--- src/rtl/cnn_bias_pkg.sv ---
// Shared constants and FSM state type for the CNN bias memory loader.
package cnn_bias_pkg;

    localparam int unsigned BIAS_NUM = 10;
    localparam int unsigned DATA_W   = 16;

    typedef enum logic [2:0] {
        ST_IDLE,
        ST_REQ,
        ST_WAIT,
        ST_WRITE,
        ST_DONE
    } bias_ld_state_t;

endpackage

--- src/rtl/bias_load_ctrl.sv ---
// Loads bias words from external memory into the bias memory, then serves PE bias lookups.
// Optional sticky over-count flag `err` is enabled with `define BIAS_LOAD_ERR_EN.
module bias_load_ctrl #(
    parameter int unsigned BIAS_NUM = cnn_bias_pkg::BIAS_NUM,
    parameter int unsigned DATA_W   = cnn_bias_pkg::DATA_W,
    parameter int unsigned ADDR_W   = 32
) (
    input  logic              clk,
    input  logic              rst,
    input  logic              start,
    input  logic [ADDR_W-1:0] base_addr,
    input  logic [15:0]       bias_cnt,
    output logic              busy,
    output logic              done,
    output logic              mem_req,
    output logic [ADDR_W-1:0] mem_addr,
    input  logic              mem_gnt,
    input  logic              mem_rvalid,
    input  logic [DATA_W-1:0] mem_rdata,
    output logic              write_bias_signal,
    output logic [15:0]       write_bias_addr,
    output logic [DATA_W-1:0] write_bias_data,
    input  logic              ch_req,
    input  logic [15:0]       ch_idx,
    output logic              read_bias_signal,
    output logic [15:0]       read_bias_addr,
    input  logic [DATA_W-1:0] read_bias_data,
    output logic [DATA_W-1:0] bias_out,
    output logic              bias_valid
`ifdef BIAS_LOAD_ERR_EN
    ,
    output logic              err
`endif
);

    import cnn_bias_pkg::*;

    localparam logic [15:0] MAX_CNT = 16'(BIAS_NUM);

    bias_ld_state_t    state_q, state_d;
    logic [15:0]       idx_q, idx_d;
    logic [15:0]       cnt_q, cnt_d;
    logic [ADDR_W-1:0] base_q, base_d;
    logic [DATA_W-1:0] rdata_q, rdata_d;
    logic [DATA_W-1:0] bias_out_q;
    logic              bias_valid_q;
    logic              cnt_over;
    logic [15:0]       cnt_clamped;

    assign cnt_over    = (bias_cnt > MAX_CNT);
    assign cnt_clamped = cnt_over ? MAX_CNT : bias_cnt;

`ifdef BIAS_LOAD_ERR_EN
    logic err_q, err_d;
    assign err = err_q;
`endif

    // State and load datapath registers
    always_ff @(posedge clk) begin
        if (rst) begin
            state_q <= ST_IDLE;
            idx_q   <= '0;
            cnt_q   <= '0;
            base_q  <= '0;
            rdata_q <= '0;
`ifdef BIAS_LOAD_ERR_EN
            err_q   <= 1'b0;
`endif
        end else begin
            state_q <= state_d;
            idx_q   <= idx_d;
            cnt_q   <= cnt_d;
            base_q  <= base_d;
            rdata_q <= rdata_d;
`ifdef BIAS_LOAD_ERR_EN
            err_q   <= err_d;
`endif
        end
    end

    always_comb begin
        state_d = state_q;
        idx_d   = idx_q;
        cnt_d   = cnt_q;
        base_d  = base_q;
        rdata_d = rdata_q;
`ifdef BIAS_LOAD_ERR_EN
        err_d   = err_q;
`endif
        case (state_q)
            ST_IDLE: begin
                if (start) begin
                    base_d  = base_addr;
                    cnt_d   = cnt_clamped;
                    idx_d   = '0;
`ifdef BIAS_LOAD_ERR_EN
                    err_d   = cnt_over;
`endif
                    state_d = (cnt_clamped == '0) ? ST_DONE : ST_REQ;
                end
            end
            ST_REQ: begin
                if (mem_gnt) state_d = ST_WAIT;
            end
            ST_WAIT: begin
                if (mem_rvalid) begin
                    rdata_d = mem_rdata;
                    state_d = ST_WRITE;
                end
            end
            ST_WRITE: begin
                idx_d   = idx_q + 16'd1;
                state_d = (idx_d == cnt_q) ? ST_DONE : ST_REQ;
            end
            ST_DONE: state_d = ST_IDLE;
            default: state_d = ST_IDLE;
        endcase
    end

    // Bus and write-port outputs are zero outside their owning state
    always_comb begin
        busy              = (state_q != ST_IDLE);
        done              = (state_q == ST_DONE);
        mem_req           = 1'b0;
        mem_addr          = '0;
        write_bias_signal = 1'b0;
        write_bias_addr   = '0;
        write_bias_data   = '0;
        case (state_q)
            ST_REQ: begin
                mem_req  = 1'b1;
                mem_addr = base_q + ADDR_W'({idx_q, 1'b0});
            end
            ST_WRITE: begin
                write_bias_signal = 1'b1;
                write_bias_addr   = idx_q;
                write_bias_data   = rdata_q;
            end
            default: ;
        endcase
    end

    // PE read path: lookups are dropped while a load is in progress
    assign read_bias_signal = ch_req & ~busy;
    assign read_bias_addr   = ch_idx;

    always_ff @(posedge clk) begin
        if (rst) begin
            bias_valid_q <= 1'b0;
            bias_out_q   <= '0;
        end else begin
            bias_valid_q <= read_bias_signal;
            if (read_bias_signal) bias_out_q <= read_bias_data;
        end
    end

    assign bias_out   = bias_out_q;
    assign bias_valid = bias_valid_q;

endmodule

--- config.mk ---
export PLATFORM = asap7
export DESIGN_NAME = bias_load_ctrl
export DESIGN_NICKNAME = d
export VERILOG_FILES = /design/src/rtl/cnn_bias_pkg.sv /design/src/rtl/bias_load_ctrl.sv
export SDC_FILE = /design/constraint.sdc
export NUM_CORES = 1
export LEC_CHECK = 0
export ABC_CLOCK_PERIOD_IN_PS = 385
export BUFFER_PORTS_ARGS = -buffer_cell BUFx4_ASAP7_75t_R
export CORE_UTILIZATION = 48
export CORNER = TC
export DETAILED_ROUTE_END_ITERATION = 10
export GPL_ROUTABILITY_DRIVEN = 0
export GPL_TIMING_DRIVEN = 0
export PLACE_DENSITY = 0.78
export SYNTH_ARGS = -nofsm -noshare
export SYNTH_HDL_FRONTEND = slang
export SYNTH_SLANG_ARGS = --single-unit
--- constraint.sdc ---
# times in ps, capacitances in fF
create_clock -name clk -period 385 [get_ports clk]
set_input_delay 77 -clock clk [delete_from_list [all_inputs] [get_ports clk]]
set_output_delay 77 -clock clk [all_outputs]
set_load 1 [all_outputs]
======== Yosys cells after proc, flatten, opt, wreduce, memory -nomap -nowiden ========
Index checks and enable logic that the tools add are counted.
cells by class
  $add $sub $neg .......................... 2
  magnitude comparators ................... 1
  equality and inequality tests ........... 8
  multiplexer cells ....................... 14
  bitwise logic cells ..................... 2
  reductions and logical operators ........ 8
operator list
  cell                   count
  $mux 16                4
  $add 32x17->32         1
  $mux 32                1
  $pmux 16 s2            1
  $add 16x1->16 const B  1
  $eq 16x16->1           1
  $gt 16x4->1 const B    1
  $logic_not 16->1       1
  $mux 3                 5
  $pmux 3 s4             1
  $eq 3x2->1 const B     2
  $ne 2x2->1 const B     3
  $reduce_and 2->1       3
  $eq 3x1->1 const B     1
  $eq 3x3->1 const B     1
  $logic_not 3->1        1
  $reduce_and 3->1       1
  $reduce_bool 3->1      1
  $mux 1                 2
  $reduce_bool 2->1      1
  $and 1x1->1            1
  $not 1->1              1
storage, ports and cells
  flip-flop bits (word level) ............. 100
  logic and storage cells ................. 42

======== Logic depth before layout (Yosys ltp) ========
Gate-level depths: netlist of the first run.
  depth in word-level cells ............... 6
  gate-level depth with buffers ........... 10
  depth with buffers taken out ............ 9

======== Least setup slack after synthesis of the first run ========
Ideal clock, no wire load.
  kind .................................... reg2out
  start ................................... register idx_q[0]
  end ..................................... output mem_addr[21]
  data arrival time ....................... 342.3 ps
  required time ........................... 308.0 ps
  path slack .............................. -34.3 ps
  cell stages (with the launch flop) ...... 11
  buffers on the path ..................... 1
  cells stage by stage .................... DFFHQNx1 > BUFx2 > NOR2x1 > FAx1 > OA21x2 > OAI22x1 > AOI211x1 > OR3x1 > AO21x1 > XOR2x2 > AND2x2
between the ends
  longest elaborated chain between the ends .. 2
RTL lines
  what                    RTL line               source
  start, declared         bias_load_ctrl.sv:41   logic [15:0] idx_q, idx_d;
  start signal, assigned  bias_load_ctrl.sv:71   idx_q <= idx_d;
  $add 32x17->32          bias_load_ctrl.sv:132  mem_addr = base_q + ADDR_W'({idx_q, 1'b0});
  $mux 32                 bias_load_ctrl.sv:129  case (state_q)
  end, declared           bias_load_ctrl.sv:16   output logic [ADDR_W-1:0] mem_addr,
Every way passes these cells.

======== Worst setup path in the final report of the first run ========
  start ................................... register idx_q[0]
  end ..................................... output mem_addr[27]
The elaborated chain is that of the path after synthesis.

==> reports/qor.json, run 1 <==
{
  "yosys": {
    "avgSynthCellArea_sq_um": 0.124,
    "mappedNetlistNets": 812,
    "cell_type_with_the_largest_total_area_after_synthesis": "DFFHQNx1",
    "yosys_warnings": 1,
    "synth.cell_area_sq_um": 87.7,
    "synth-seq-area-share": 0.293,
    "synth.lib_cells_used.distinct": 43,
    "synth.top_cell.area_share": 0.293,
    "synth_ff_type": "DFFHQNx1",
    "synth_cells": 709,
    "ys_ff_latch": 88,
    "async_flop_share": 0,
    "synthTopCellsByArea": "DFFHQNx1, OA211x2, NAND2x1, BUFx2, XNOR2x2"
  },
  "drt": {
    "detailedRoute.firstIterationViolations": 186,
    "remaining_drc_errors": 0,
    "routed_via_density": 7.01,
    "postRouteAntennaNets": 0,
    "drt_pre_antenna_iters": 4,
    "route.vias.total": 7378,
    "wl_um": 2220,
    "detail_route.wl_per_cell_um": 2.11
  },
  "die": {
    "placement_rows": 49,
    "placeableCoreArea_sq_um": 178,
    "floorplan.io_pins": 204,
    "width_of_the_die_um": 15.5,
    "initial_utilization": 0.493,
    "die_h_um": 15.5,
    "dieArea_sq_um": 241
  },
  "timing": {
    "layout_setup_ws_ps": -102,
    "worst_clock_skew_ps": 5.49,
    "worst_pin_slew_ps": 86.3,
    "grt_setup_unrepaired": "yes",
    "fin_worst_hold_slack_ps": 39.1,
    "period_needed_ps": 487,
    "finalSetupViolations": 28,
    "fmaxAchievable_ghz": 2.05,
    "drv_slew": 0,
    "final.period_utilization": 1.27,
    "max_slew_margin": 0.730,
    "final_hold_vios": 0
  },
  "placed_design": {
    "dpl-instance-area_sq_um": 110,
    "buffer_ports.inserted": 185,
    "placedCellCount": 992,
    "hpwlAfterDp_um": 1700
  },
  "global_routing": {
    "grt_pass1_wl_um": 3410,
    "track_usage": 0.109,
    "via_count_of_the_first_global_routing_pass": 6987,
    "grt_remaining_overflow": 0,
    "grt_max_degree": 19
  },
  "layout": {
    "num-nets-final": 1053,
    "antenna_cells_inserted": 0,
    "final_layout_size_suffix_gt1_frac": 0.568,
    "area_growth_pct": 36.7,
    "final_cells": 1053,
    "finish.instance_area_sq_um": 120,
    "final_cell_mix": "BUFx4, DFFHQNx1, OA211x2, NAND2x1, BUFx2",
    "final_common_cell": "BUFx4"
  },
  "cts": {
    "cts_htree_levels": 3,
    "cts_hold_buffers": 0,
    "clock_sink_count": 88,
    "clk_transition_reported_paths_ps": 31,
    "clock_latency_ps": 68,
    "cts-root-buf": "BUFx4",
    "cts_buffers": 9,
    "clockBufferDepth": 2,
    "tritoncts": "done"
  },
  "outcome": {
    "outcome": "finished with violations",
    "violations_in_the_final_reports": "negative setup slack"
  },
  "pwr": {
    "leakage_nw": 133,
    "vdd_ir_drop_max_uv": 3060,
    "p_per_area_nw_per_um2": 6980
  },
  "critical_path": {
    "critical_path.startpoint": "idx_q[0]",
    "worstSetupEndpointType": "output port",
    "critPathArrivalTime_ps": 410,
    "critPathRequiredTime_ps": 308,
    "worst_setup_path_endpoint": "mem_addr[27]",
    "timing.rr.start": "idx_q[1]",
    "rr_worst_depth": 11,
    "regToRegSetupSlack_ps": 22,
    "crit_path_max_fanout": 6,
    "critPathLaunchType": "register",
    "reg2reg_to": "state_q[2]",
    "setup.worst_path.class": "register to output port"
  },
  "min_path": {
    "min-delay-path-class": "primary input to register"
  },
  "run": {
    "cap_viol_max_count": 0
  }
}
-- synth_stat cells (all sizes together) (3+ instances only) --
| cell | number |
|---|---|
| DFFHQN | 88 |
| BUF | 74 |
| OA211 | 72 |
| NAND2 | 70 |
| INV | 47 |
| AND2 | 41 |
| NOR2 | 38 |
| OR3 | 38 |
| AO21 | 33 |
| XNOR2 | 30 |
| OR2 | 23 |
| OR4 | 23 |
| OA21 | 19 |
| XOR2 | 19 |
| AND3 | 15 |
| AOI21 | 15 |
| OAI21 | 14 |
| AND4 | 6 |
| MAJ | 6 |
| OAI22 | 5 |
| OR5 | 5 |
| AOI22 | 4 |
| OA22 | 4 |
| AOI211 | 3 |
-- final cells by class --
| cell class | instances | area [sq um] |
|---|---|---|
| clock buffers | 12 | 1.91 |
| well taps | 98 | 2.86 |
| multi-input cells | 500 | 55.2 |
| flip-flops and latches | 88 | 25.7 |
| inverters | 47 | 2.19 |
| plain buffers | 72 | 6.87 |
| clock inverters | 4 | 1.04 |
| repair buffers | 232 | 24.2 |
| fillers | 958 | 58.0 |
-- how the worst min path moves through the flow --
stage                    start    endpoint  slack, ps  cells after the start
finish                     rst  state_q[2]         39                      2
floorplan           state_q[2]  state_q[1]         63                      1
detailed placement  state_q[2]  state_q[1]         67                      1
global placement    state_q[2]  state_q[1]         69                      1
CTS                        rst   idx_q[11]         39                      2
global route               rst   idx_q[11]         36                      2
-- routing by layer --
layer  vias to the layer above  global-route usage  wire length (um)
M1                        2906                   -                 -
M2                        3853               0.227               780
M3                         493               0.207              1020
M4                         126              0.0552               280
M5                           0              0.0457               138
M6                           0                   0                 0
M7                           -                   0                 0
-- power by group --
part           switching, W  internal (W)  leakage (nW)
logic              0.000126      0.000164           110
clock network      0.000107      0.000105          3.15
registers         0.0000242      0.000310          19.7
total              0.000256      0.000580           133
-- critical path, stage by stage (launching register included) --
cell and delay (ps):
DFFHQNx1 61, BUFx6f 24, NOR2x2 11, FAx1 22, OA21x2 26, OAI22x1 19
AOI211x1 28, OR3x1 45, AND2x4 29, OR4x1 38, AND3x1 20, BUFx4f 18
-- metrics by stage --
step	setup WS, ps	util	setup TNS [ps]	power (W)
after floorplan	-21.3	-	-94.4	0.000521
after global placement	-70.6	0.616	-772	0.000601
after detailed placement	-70.9	0.616	-771	0.000602
after CTS	-99.3	0.663	-2084	0.000824
after global routing	-114	0.674	-2450	0.000859
final	-102	0.674	-2125	0.000836
-- what timing repair did --
action                                  in CTS  in global routing
resized for setup                           88                 27
setup buffers                               36                 14
gates cloned                                 0                  1
endpoints found under the setup margin      65                 55
pin swaps                                   44                 36
-- registers in the layout, summed over array words and instances, names as in the netlist --
name / cells
cnt_q: 4
bias_out: 16
state_q: 3
bias_valid: 1
idx_q: 16
base_q: 32
rdata_q: 16
-- cells by family (layout without fill, tap and decap cells) --
family | Yosys count | count (layout) | synth area share
DFF | 88 | 88 | 0.293
adders and majority gates | 7 | 7 | 0.0113
AOI/OAI and AO/OA | 181 | 181 | 0.241
xor gates and xnor gates | 49 | 49 | 0.0906
buffers and inverters | 121 | 367 | 0.0898
and+or+nand+nor | 263 | 263 | 0.274
Note: power is estimated with default switching activity, not from simulation.
==> inputs of run 2 (changes only) <==
- RECOVER_POWER: not set -> 25
- SETUP_SLACK_MARGIN: not set -> 10.0
==> run 2 against run 1 <==
The flow still finishes with violations (negative setup slack). Critical path depth unchanged. Design area decreased by 2.0%. Utilization decreased by 1.4 points. Setup slack got worse by 10 ps. Global-route usage decreased by 0.30 points. Largest cell class unchanged.
==> reports/qor.json, run 2 (synthesis gave the netlist of run 1 again) <==
{
  "outcome": {
    "outcome": {"value": "finished with violations", "change": "unchanged"},
    "violations_in_the_final_reports": {"value": "negative setup slack", "change": "unchanged"}
  },
  "placed_design": {
    "hpwlAfterDp": {"value": 1680, "unit": "um", "change": "was 1700 um"},
    "dpl-instance-area": {"value": 110, "unit": "sq um", "change": "about the same"},
    "detailedPlace.worstSlack": {"value": -71.8, "unit": "ps", "change": "was -70.9 ps"},
    "buffer_ports.inserted": {"value": 185, "change": "unchanged"}
  },
  "critical_path": {
    "critPathArrivalTime": {"value": 420, "unit": "ps", "change": "was 410 ps"},
    "critPathLaunchType": {"value": "register", "change": "unchanged"},
    "critPathRequiredTime": {"value": 308, "unit": "ps", "change": "about the same"},
    "setup.worst_path.class": {"value": "register to output port", "change": "unchanged"},
    "crit_path_max_fanout": {"value": 6, "change": "unchanged"},
    "worstSetupEndpointType": {"value": "output port", "change": "unchanged"}
  },
  "layout": {
    "final_layout_size_suffix_gt1_frac": {"value": 0.560, "change": "was 0.568"},
    "finish.instance_area": {"value": 117, "unit": "sq um", "change": "was 120 sq um"},
    "antenna_cells_inserted": {"value": 0, "change": "unchanged"},
    "final_cell_mix": {"value": "BUFx4, DFFHQNx1, OA211x2, NAND2x1, BUFx2", "change": "unchanged"},
    "top_register_by_number_of_flip_flops": {"value": "base_q", "change": "unchanged"},
    "max_reg_flops": {"value": 32, "change": "unchanged"},
    "num-nets-final": {"value": 1042, "change": "was 1053"},
    "final_common_cell": {"value": "BUFx4", "change": "unchanged"},
    "finalCoreUtilization": {"value": 0.660, "change": "was 0.674"},
    "area_growth": {"value": 33.9, "unit": "%", "change": "was 36.7%"}
  },
  "pwr": {
    "power.combinational.fraction": {"value": 0.359, "change": "was 0.347"},
    "cell_internal_power": {"value": 0.000545, "unit": "W", "change": "was 0.000580 W"},
    "p_per_area": {"value": 6760, "unit": "nW/um^2", "change": "was 6980 nW/um^2"},
    "power_switching": {"value": 0.000249, "unit": "W", "change": "was 0.000256 W"},
    "sequentialPowerShare": {"value": 0.422, "change": "was 0.400"},
    "power_frac_clock": {"value": 0.219, "change": "was 0.254"},
    "report.power.total": {"value": 0.000794, "unit": "W", "change": "was 0.000836 W"},
    "leakage": {"value": 129, "unit": "nW", "change": "was 133 nW"},
    "vdd_ir_drop_max": {"value": 2480, "unit": "uV", "change": "was 3060 uV"},
    "power_switching_share": {"value": 0.313, "change": "was 0.307"}
  },
  "cts": {
    "clock_sink_count": {"value": 88, "change": "unchanged"},
    "tritoncts": {"value": "done", "change": "unchanged"},
    "cts_htree_levels": {"value": 3, "change": "unchanged"},
    "clockBufferDepth": {"value": 2, "change": "unchanged"},
    "cts_hold_buffers": {"value": 0, "change": "unchanged"},
    "cts-root-buf": {"value": "BUFx4", "change": "unchanged"},
    "clk_transition_reported_paths": {"value": 30, "unit": "ps", "change": "was 31 ps"},
    "clock_latency": {"value": 66, "unit": "ps", "change": "was 68 ps"},
    "cts_buffers": {"value": 9, "change": "unchanged"}
  },
  "global_routing": {
    "grt_remaining_overflow": {"value": 0, "change": "unchanged"},
    "track_usage": {"value": 0.106, "change": "was 0.109"},
    "via_count_of_the_first_global_routing_pass": {"value": 6976, "change": "was 6987"},
    "grt_pass1_wl": {"value": 3330, "unit": "um", "change": "was 3410 um"},
    "grt_max_degree": {"value": 19, "change": "unchanged"}
  },
  "timing": {
    "fin_worst_hold_slack": {"value": 39.3, "unit": "ps", "change": "was 39.1 ps"},
    "grt_setup_unrepaired": {"value": "yes", "change": "unchanged"},
    "final.period_utilization": {"value": 1.29, "change": "was 1.27"},
    "fmaxAchievable": {"value": 2.01, "unit": "GHz", "change": "was 2.05 GHz"},
    "drv_slew": {"value": 0, "change": "unchanged"},
    "layout_setup_ws": {"value": -112, "unit": "ps", "change": "was -102 ps"},
    "finalSetupViolations": {"value": 34, "change": "was 28"},
    "max_slew_margin": {"value": 0.637, "change": "was 0.730"},
    "worst_pin_slew": {"value": 116, "unit": "ps", "change": "was 86.3 ps"},
    "period_needed": {"value": 497, "unit": "ps", "change": "was 487 ps"},
    "final_hold_vios": {"value": 0, "change": "unchanged"},
    "worst_clock_skew": {"value": 5.01, "unit": "ps", "change": "was 5.49 ps"}
  },
  "die": {
    "initial_utilization": {"value": 0.493, "change": "unchanged"},
    "width_of_the_die": {"value": 15.5, "unit": "um", "change": "unchanged"},
    "floorplan.io_pins": {"value": 204, "change": "unchanged"},
    "placement_rows": {"value": 49, "change": "unchanged"},
    "placeableCoreArea": {"value": 178, "unit": "sq um", "change": "unchanged"},
    "die_h": {"value": 15.5, "unit": "um", "change": "unchanged"},
    "dieArea": {"value": 241, "unit": "sq um", "change": "unchanged"}
  },
  "drt": {
    "routed_via_density": {"value": 7.00, "change": "was 7.01"},
    "route.vias.total": {"value": 7298, "change": "was 7378"},
    "remaining_drc_errors": {"value": 0, "change": "unchanged"},
    "detail_route.wl_per_cell": {"value": 2.06, "unit": "um", "change": "was 2.11 um"},
    "detailedRoute.firstIterationViolations": {"value": 171, "change": "was 186"},
    "postRouteAntennaNets": {"value": 0, "change": "unchanged"},
    "drt_pre_antenna_iters": {"value": 4, "change": "unchanged"},
    "wl": {"value": 2150, "unit": "um", "change": "was 2220 um"}
  },
  "run": {
    "cap_viol_max_count": {"value": 0, "change": "unchanged"}
  },
  "min_path": {
    "min-delay-path-class": {"value": "primary input to register", "change": "unchanged"}
  }
}
[run 2: path summary, 6_finish.rpt]
check / endpoint / slack [ps] / depth (start not counted) / start
setup / recovery: mem_addr[27] / -112 / 11 / idx_q[0]
hold / removal: state_q[2] / 39 / 2 / rst
setup reg to reg: state_q[0] / 29 / 9 / idx_q[6]
hold reg to reg: cnt_q[0] / 70 / 2 / cnt_q[0]
[run 2: layout make-up]
class	instances	area, sq um
Inverter	47	2.19
Sequential cell	88	25.7
Clock inverter	4	0.612
Clock buffer	12	1.40
Buffer	72	6.58
Tap cell	98	2.86
Timing Repair Buffer	221	23.1
Fill cell	970	60.4
Multi-Input combinational cell	500	55.1
[run 2: worst max-delay path: stages, from the launching register on]
cell and delay [ps]:
DFFHQNx1 60, BUFx6f 24, NOR2x2 10, FAx1 22, OA21x2 26, OAI22x1 25
AOI211x1 33, OR3x1 46, AND2x4 30, OR4x1 39, AND3x1 19, BUFx4f 18
[run 2: power by group through the flow]
stage,Clock [W],Sequential (W),Combinational (W)
after global routing,0.000183,0.000337,0.000298
after CTS,0.000174,0.000335,0.000278
after detailed placement,0,0.000347,0.000255
after floorplan,0,0.000344,0.000178
final,0.000174,0.000335,0.000285
after global placement,0,0.000347,0.000253
[run 2: stage by stage]
stage               TNS, ps  cells
floorplan             -94.4    709
global placement       -761    992
detailed placement     -773    992
CTS                   -2015   1036
global route          -2665   1042
finish                -2042   1042
[run 2: timing repair]
action,in CTS,in global routing
pin swaps,41,38
cloned,1,0
gates resized for setup,82,26
setup buffers,29,8
endpoints found under the setup margin,65,56
[run 2: routing by layer]
layer	track usage	wire length, um	vias to the layer above
M2	0.219	754	3812
M5	0.0442	129	0
M6	0	0	0
M1	-	-	2883
M3	0.205	998	481
M4	0.0506	265	122
M7	0	0	-
==> inputs of run 3 (changes only) <==
- SKIP_LAST_GASP: not set -> 1
==> run 3 against run 2 <==
The run still ends with negative setup slack unresolved. Register-to-register slack hardly changed. Flip-flop and latch count did not move. First-iteration DRC count rose by 8.2%. Power decreased by 0.35%. Cell count unchanged. Clock skew fell by 0.18 ps. Utilization down 0.20 points. Sequential share of layout area is 0.065 points higher. Setup slack worse by 0.66 ps. Maximum frequency fell by 0.13%. Critical path type unchanged. Largest cell class unchanged.
==> reports/qor.json, run 3 (synthesis gave the netlist of run 1 again) <==
{
  "die": {
    "initial_utilization": {"value": 0.493, "change": "unchanged"},
    "width_of_the_die": {"value": 15.5, "unit": "um", "change": "unchanged"},
    "placement_rows": {"value": 49, "change": "unchanged"},
    "placeableCoreArea": {"value": 178, "unit": "sq um", "change": "unchanged"},
    "dieArea": {"value": 241, "unit": "sq um", "change": "unchanged"},
    "die_h": {"value": 15.5, "unit": "um", "change": "unchanged"},
    "floorplan.io_pins": {"value": 204, "change": "unchanged"}
  },
  "pwr": {
    "power_switching": {"value": 0.000247, "unit": "W", "change": "was 0.000249 W"},
    "vdd_ir_drop_max": {"value": 2480, "unit": "uV", "change": "about the same"},
    "power_switching_share": {"value": 0.313, "change": "about the same"},
    "power.combinational.fraction": {"value": 0.357, "change": "was 0.359"},
    "cell_internal_power": {"value": 0.000544, "unit": "W", "change": "was 0.000545 W"},
    "power_frac_clock": {"value": 0.219, "change": "about the same"},
    "p_per_area": {"value": 6750, "unit": "nW/um^2", "change": "was 6760 nW/um^2"},
    "leakage": {"value": 128, "unit": "nW", "change": "was 129 nW"},
    "sequentialPowerShare": {"value": 0.423, "change": "was 0.422"}
  },
  "critical_path": {
    "rr_worst_depth": {"value": 9, "change": "unchanged"},
    "reg2reg_to": {"value": "state_q[0]", "change": "unchanged"},
    "critPathRequiredTime": {"value": 308, "unit": "ps", "change": "about the same"},
    "worst_setup_path_endpoint": {"value": "mem_addr[27]", "change": "unchanged"},
    "critPathArrivalTime": {"value": 421, "unit": "ps", "change": "was 420 ps"},
    "timing.rr.start": {"value": "idx_q[6]", "change": "unchanged"},
    "worstSetupEndpointType": {"value": "output port", "change": "unchanged"},
    "crit_path_max_fanout": {"value": 6, "change": "unchanged"},
    "critPathLaunchType": {"value": "register", "change": "unchanged"},
    "cp.depth": {"value": 11, "change": "unchanged"},
    "path_buf_inv": {"value": 2, "change": "unchanged"},
    "timing.critical_path.max_delay_family": {"value": "simple AND/OR/NAND/NOR gates", "change": "unchanged"},
    "setup.worst_path.class": {"value": "register to output port", "change": "unchanged"},
    "critical_path.startpoint": {"value": "idx_q[0]", "change": "unchanged"},
    "worstPathCellList": {"value": "BUFx6f, NOR2x2, FAx1, OA21x2, OAI22x1, AOI211x1, OR3x1, AND2x4, OR4x1, AND3x1, BUFx4f", "change": "unchanged"},
    "critical_path.slowest_cell": {"value": "DFFHQNx1", "change": "unchanged"},
    "slowest_delay": {"value": 60, "unit": "ps", "change": "about the same"},
    "regToRegSetupSlack": {"value": 30, "unit": "ps", "change": "was 29 ps"}
  },
  "placed_design": {
    "placedCellCount": {"value": 992, "change": "unchanged"},
    "buffer_ports.inserted": {"value": 185, "change": "unchanged"},
    "hpwlAfterDp": {"value": 1680, "unit": "um", "change": "unchanged"}
  },
  "layout": {
    "final_common_cell": {"value": "BUFx4", "change": "unchanged"},
    "max_reg_flops": {"value": 32, "change": "unchanged"},
    "final_cells": {"value": 1042, "change": "unchanged"},
    "area_growth": {"value": 33.5, "unit": "%", "change": "was 33.9%"},
    "num-nets-final": {"value": 1042, "change": "unchanged"},
    "finalCoreUtilization": {"value": 0.658, "change": "was 0.660"},
    "top_register_by_number_of_flip_flops": {"value": "base_q", "change": "unchanged"},
    "final_cell_mix": {"value": "BUFx4, DFFHQNx1, OA211x2, NAND2x1, BUFx2", "change": "unchanged"},
    "final_layout_size_suffix_gt1_frac": {"value": 0.559, "change": "was 0.560"},
    "antenna_cells_inserted": {"value": 0, "change": "unchanged"},
    "n_fill_cell": {"value": 981, "change": "was 970"}
  },
  "cts": {
    "cts_htree_levels": {"value": 3, "change": "unchanged"},
    "tritoncts": {"value": "done", "change": "unchanged"},
    "cts_hold_buffers": {"value": 0, "change": "unchanged"},
    "clockBufferDepth": {"value": 2, "change": "unchanged"},
    "clock_sink_count": {"value": 88, "change": "unchanged"},
    "clk_transition_reported_paths": {"value": 30, "unit": "ps", "change": "about the same"},
    "cts_buffers": {"value": 9, "change": "unchanged"},
    "cts-root-buf": {"value": "BUFx4", "change": "unchanged"},
    "clock_latency": {"value": 66, "unit": "ps", "change": "about the same"}
  },
  "timing": {
    "final_hold_vios": {"value": 0, "change": "unchanged"},
    "finalSetupViolations": {"value": 37, "change": "was 34"},
    "max_slew_margin": {"value": 0.574, "change": "was 0.637"},
    "worst_clock_skew": {"value": 4.82, "unit": "ps", "change": "was 5.01 ps"},
    "grt_setup_unrepaired": {"value": "yes", "change": "unchanged"},
    "final.period_utilization": {"value": 1.29, "change": "about the same"},
    "worst_pin_slew": {"value": 136, "unit": "ps", "change": "was 116 ps"},
    "fin_worst_hold_slack": {"value": 39.4, "unit": "ps", "change": "was 39.3 ps"},
    "period_needed": {"value": 498, "unit": "ps", "change": "was 497 ps"},
    "fmaxAchievable": {"value": 2.01, "unit": "GHz", "change": "about the same"},
    "drv_slew": {"value": 0, "change": "unchanged"},
    "layout_setup_ws": {"value": -113, "unit": "ps", "change": "was -112 ps"}
  },
  "drt": {
    "route.vias.total": {"value": 7236, "change": "was 7298"},
    "detailedRoute.firstIterationViolations": {"value": 185, "change": "was 171"},
    "postRouteAntennaNets": {"value": 0, "change": "unchanged"},
    "routed_via_density": {"value": 6.94, "change": "was 7.00"},
    "detail_route.wl_per_cell": {"value": 2.06, "unit": "um", "change": "about the same"},
    "wl": {"value": 2140, "unit": "um", "change": "was 2150 um"},
    "remaining_drc_errors": {"value": 0, "change": "unchanged"},
    "drt_pre_antenna_iters": {"value": 4, "change": "unchanged"}
  },
  "global_routing": {
    "grt_max_degree": {"value": 19, "change": "unchanged"},
    "grt_remaining_overflow": {"value": 0, "change": "unchanged"},
    "via_count_of_the_first_global_routing_pass": {"value": 6971, "change": "was 6976"},
    "track_usage": {"value": 0.106, "change": "about the same"},
    "grt_pass1_wl": {"value": 3330, "unit": "um", "change": "about the same"}
  },
  "min_path": {
    "min-delay-path-class": {"value": "primary input to register", "change": "unchanged"},
    "worst_hold_stages": {"value": 2, "change": "unchanged"}
  },
  "outcome": {
    "violations_in_the_final_reports": {"value": "negative setup slack", "change": "unchanged"},
    "outcome": {"value": "finished with violations", "change": "unchanged"}
  },
  "run": {
    "cap_viol_max_count": {"value": 0, "change": "unchanged"}
  }
}
==> run 3: cell count changes in the layout (fill, tap and decap cells not counted) <==
cell    before  now
AND2x2      26   29
AND2x4      15   12
BUFx2       51   50
BUFx4      166  171
BUFx6f      37   33
INVx1       44   45
INVx3        3    2
==> run 3: worst reg2reg max path: cells and delay by family, from the launching register on <==
kind                   cells  stage delay, ps
AND/OR/NAND/NOR            4             146
flip-flops                 1              60
AO/OA/AOI/OAI              3              87
buffers and inverters      2              50
==> run 3: final cells by class <==
type,count,area (sq um),area share
multi-input cells,500,54.9,0.469
flip-flops and latches,88,25.7,0.219
repair buffers,221,22.9,0.195
plain buffers,72,6.65,0.0568
well taps,98,2.86,0.0244
inverters,47,2.16,0.0184
clock buffers,12,1.40,0.0120
clock inverters,4,0.612,0.00523
==> run 3: routing by layer <==
layer / part of all wire / track usage / routed length, um
M7: 0 / 0 / 0
M6: 0 / 0 / 0
M5: 0.060 / 0.0442 / 128
M4: 0.12 / 0.0511 / 263
M3: 0.46 / 0.205 / 995
M2: 0.35 / 0.218 / 755
==> run 3: repair_timing <==
| item | 4_1_cts | 5_1_grt |
|---|---|---|
| endpoints found under the setup margin | 65 | 56 |
| setup buffers | 29 | 8 |
| cloned | 1 | 0 |
| pin swaps | 41 | 34 |
| resized for setup | 75 | 19 |
==> run 3: power groups by stage <==
stage	sequential [W]	clock [W]	combinational, W
after floorplan	0.000344	0	0.000178
after global placement	0.000347	0	0.000253
after detailed placement	0.000347	0	0.000255
after CTS	0.000335	0.000174	0.000278
after global routing	0.000337	0.000183	0.000296
final	0.000335	0.000173	0.000283
==> run 3: worst min-delay path by stage <==
stage               startpoint          to
finish                     rst  state_q[2]
global route               rst    cnt_q[2]
CTS                        rst    cnt_q[2]
detailed placement  state_q[2]  state_q[1]
global placement    state_q[2]  state_q[1]
floorplan           state_q[2]  state_q[1]
==> run 3: per-stage QoR <==
step	power (W)	setup WS, ps	area (sq um)	setup TNS (ps)
floorplan	0.000521	-21.3	87.9	-94.4
global placement	0.000601	-70.1	110	-761
detailed placement	0.000602	-71.8	110	-773
CTS	0.000787	-108	116	-2033
global route	0.000815	-125	117	-2687
finish	0.000791	-113	117	-2181
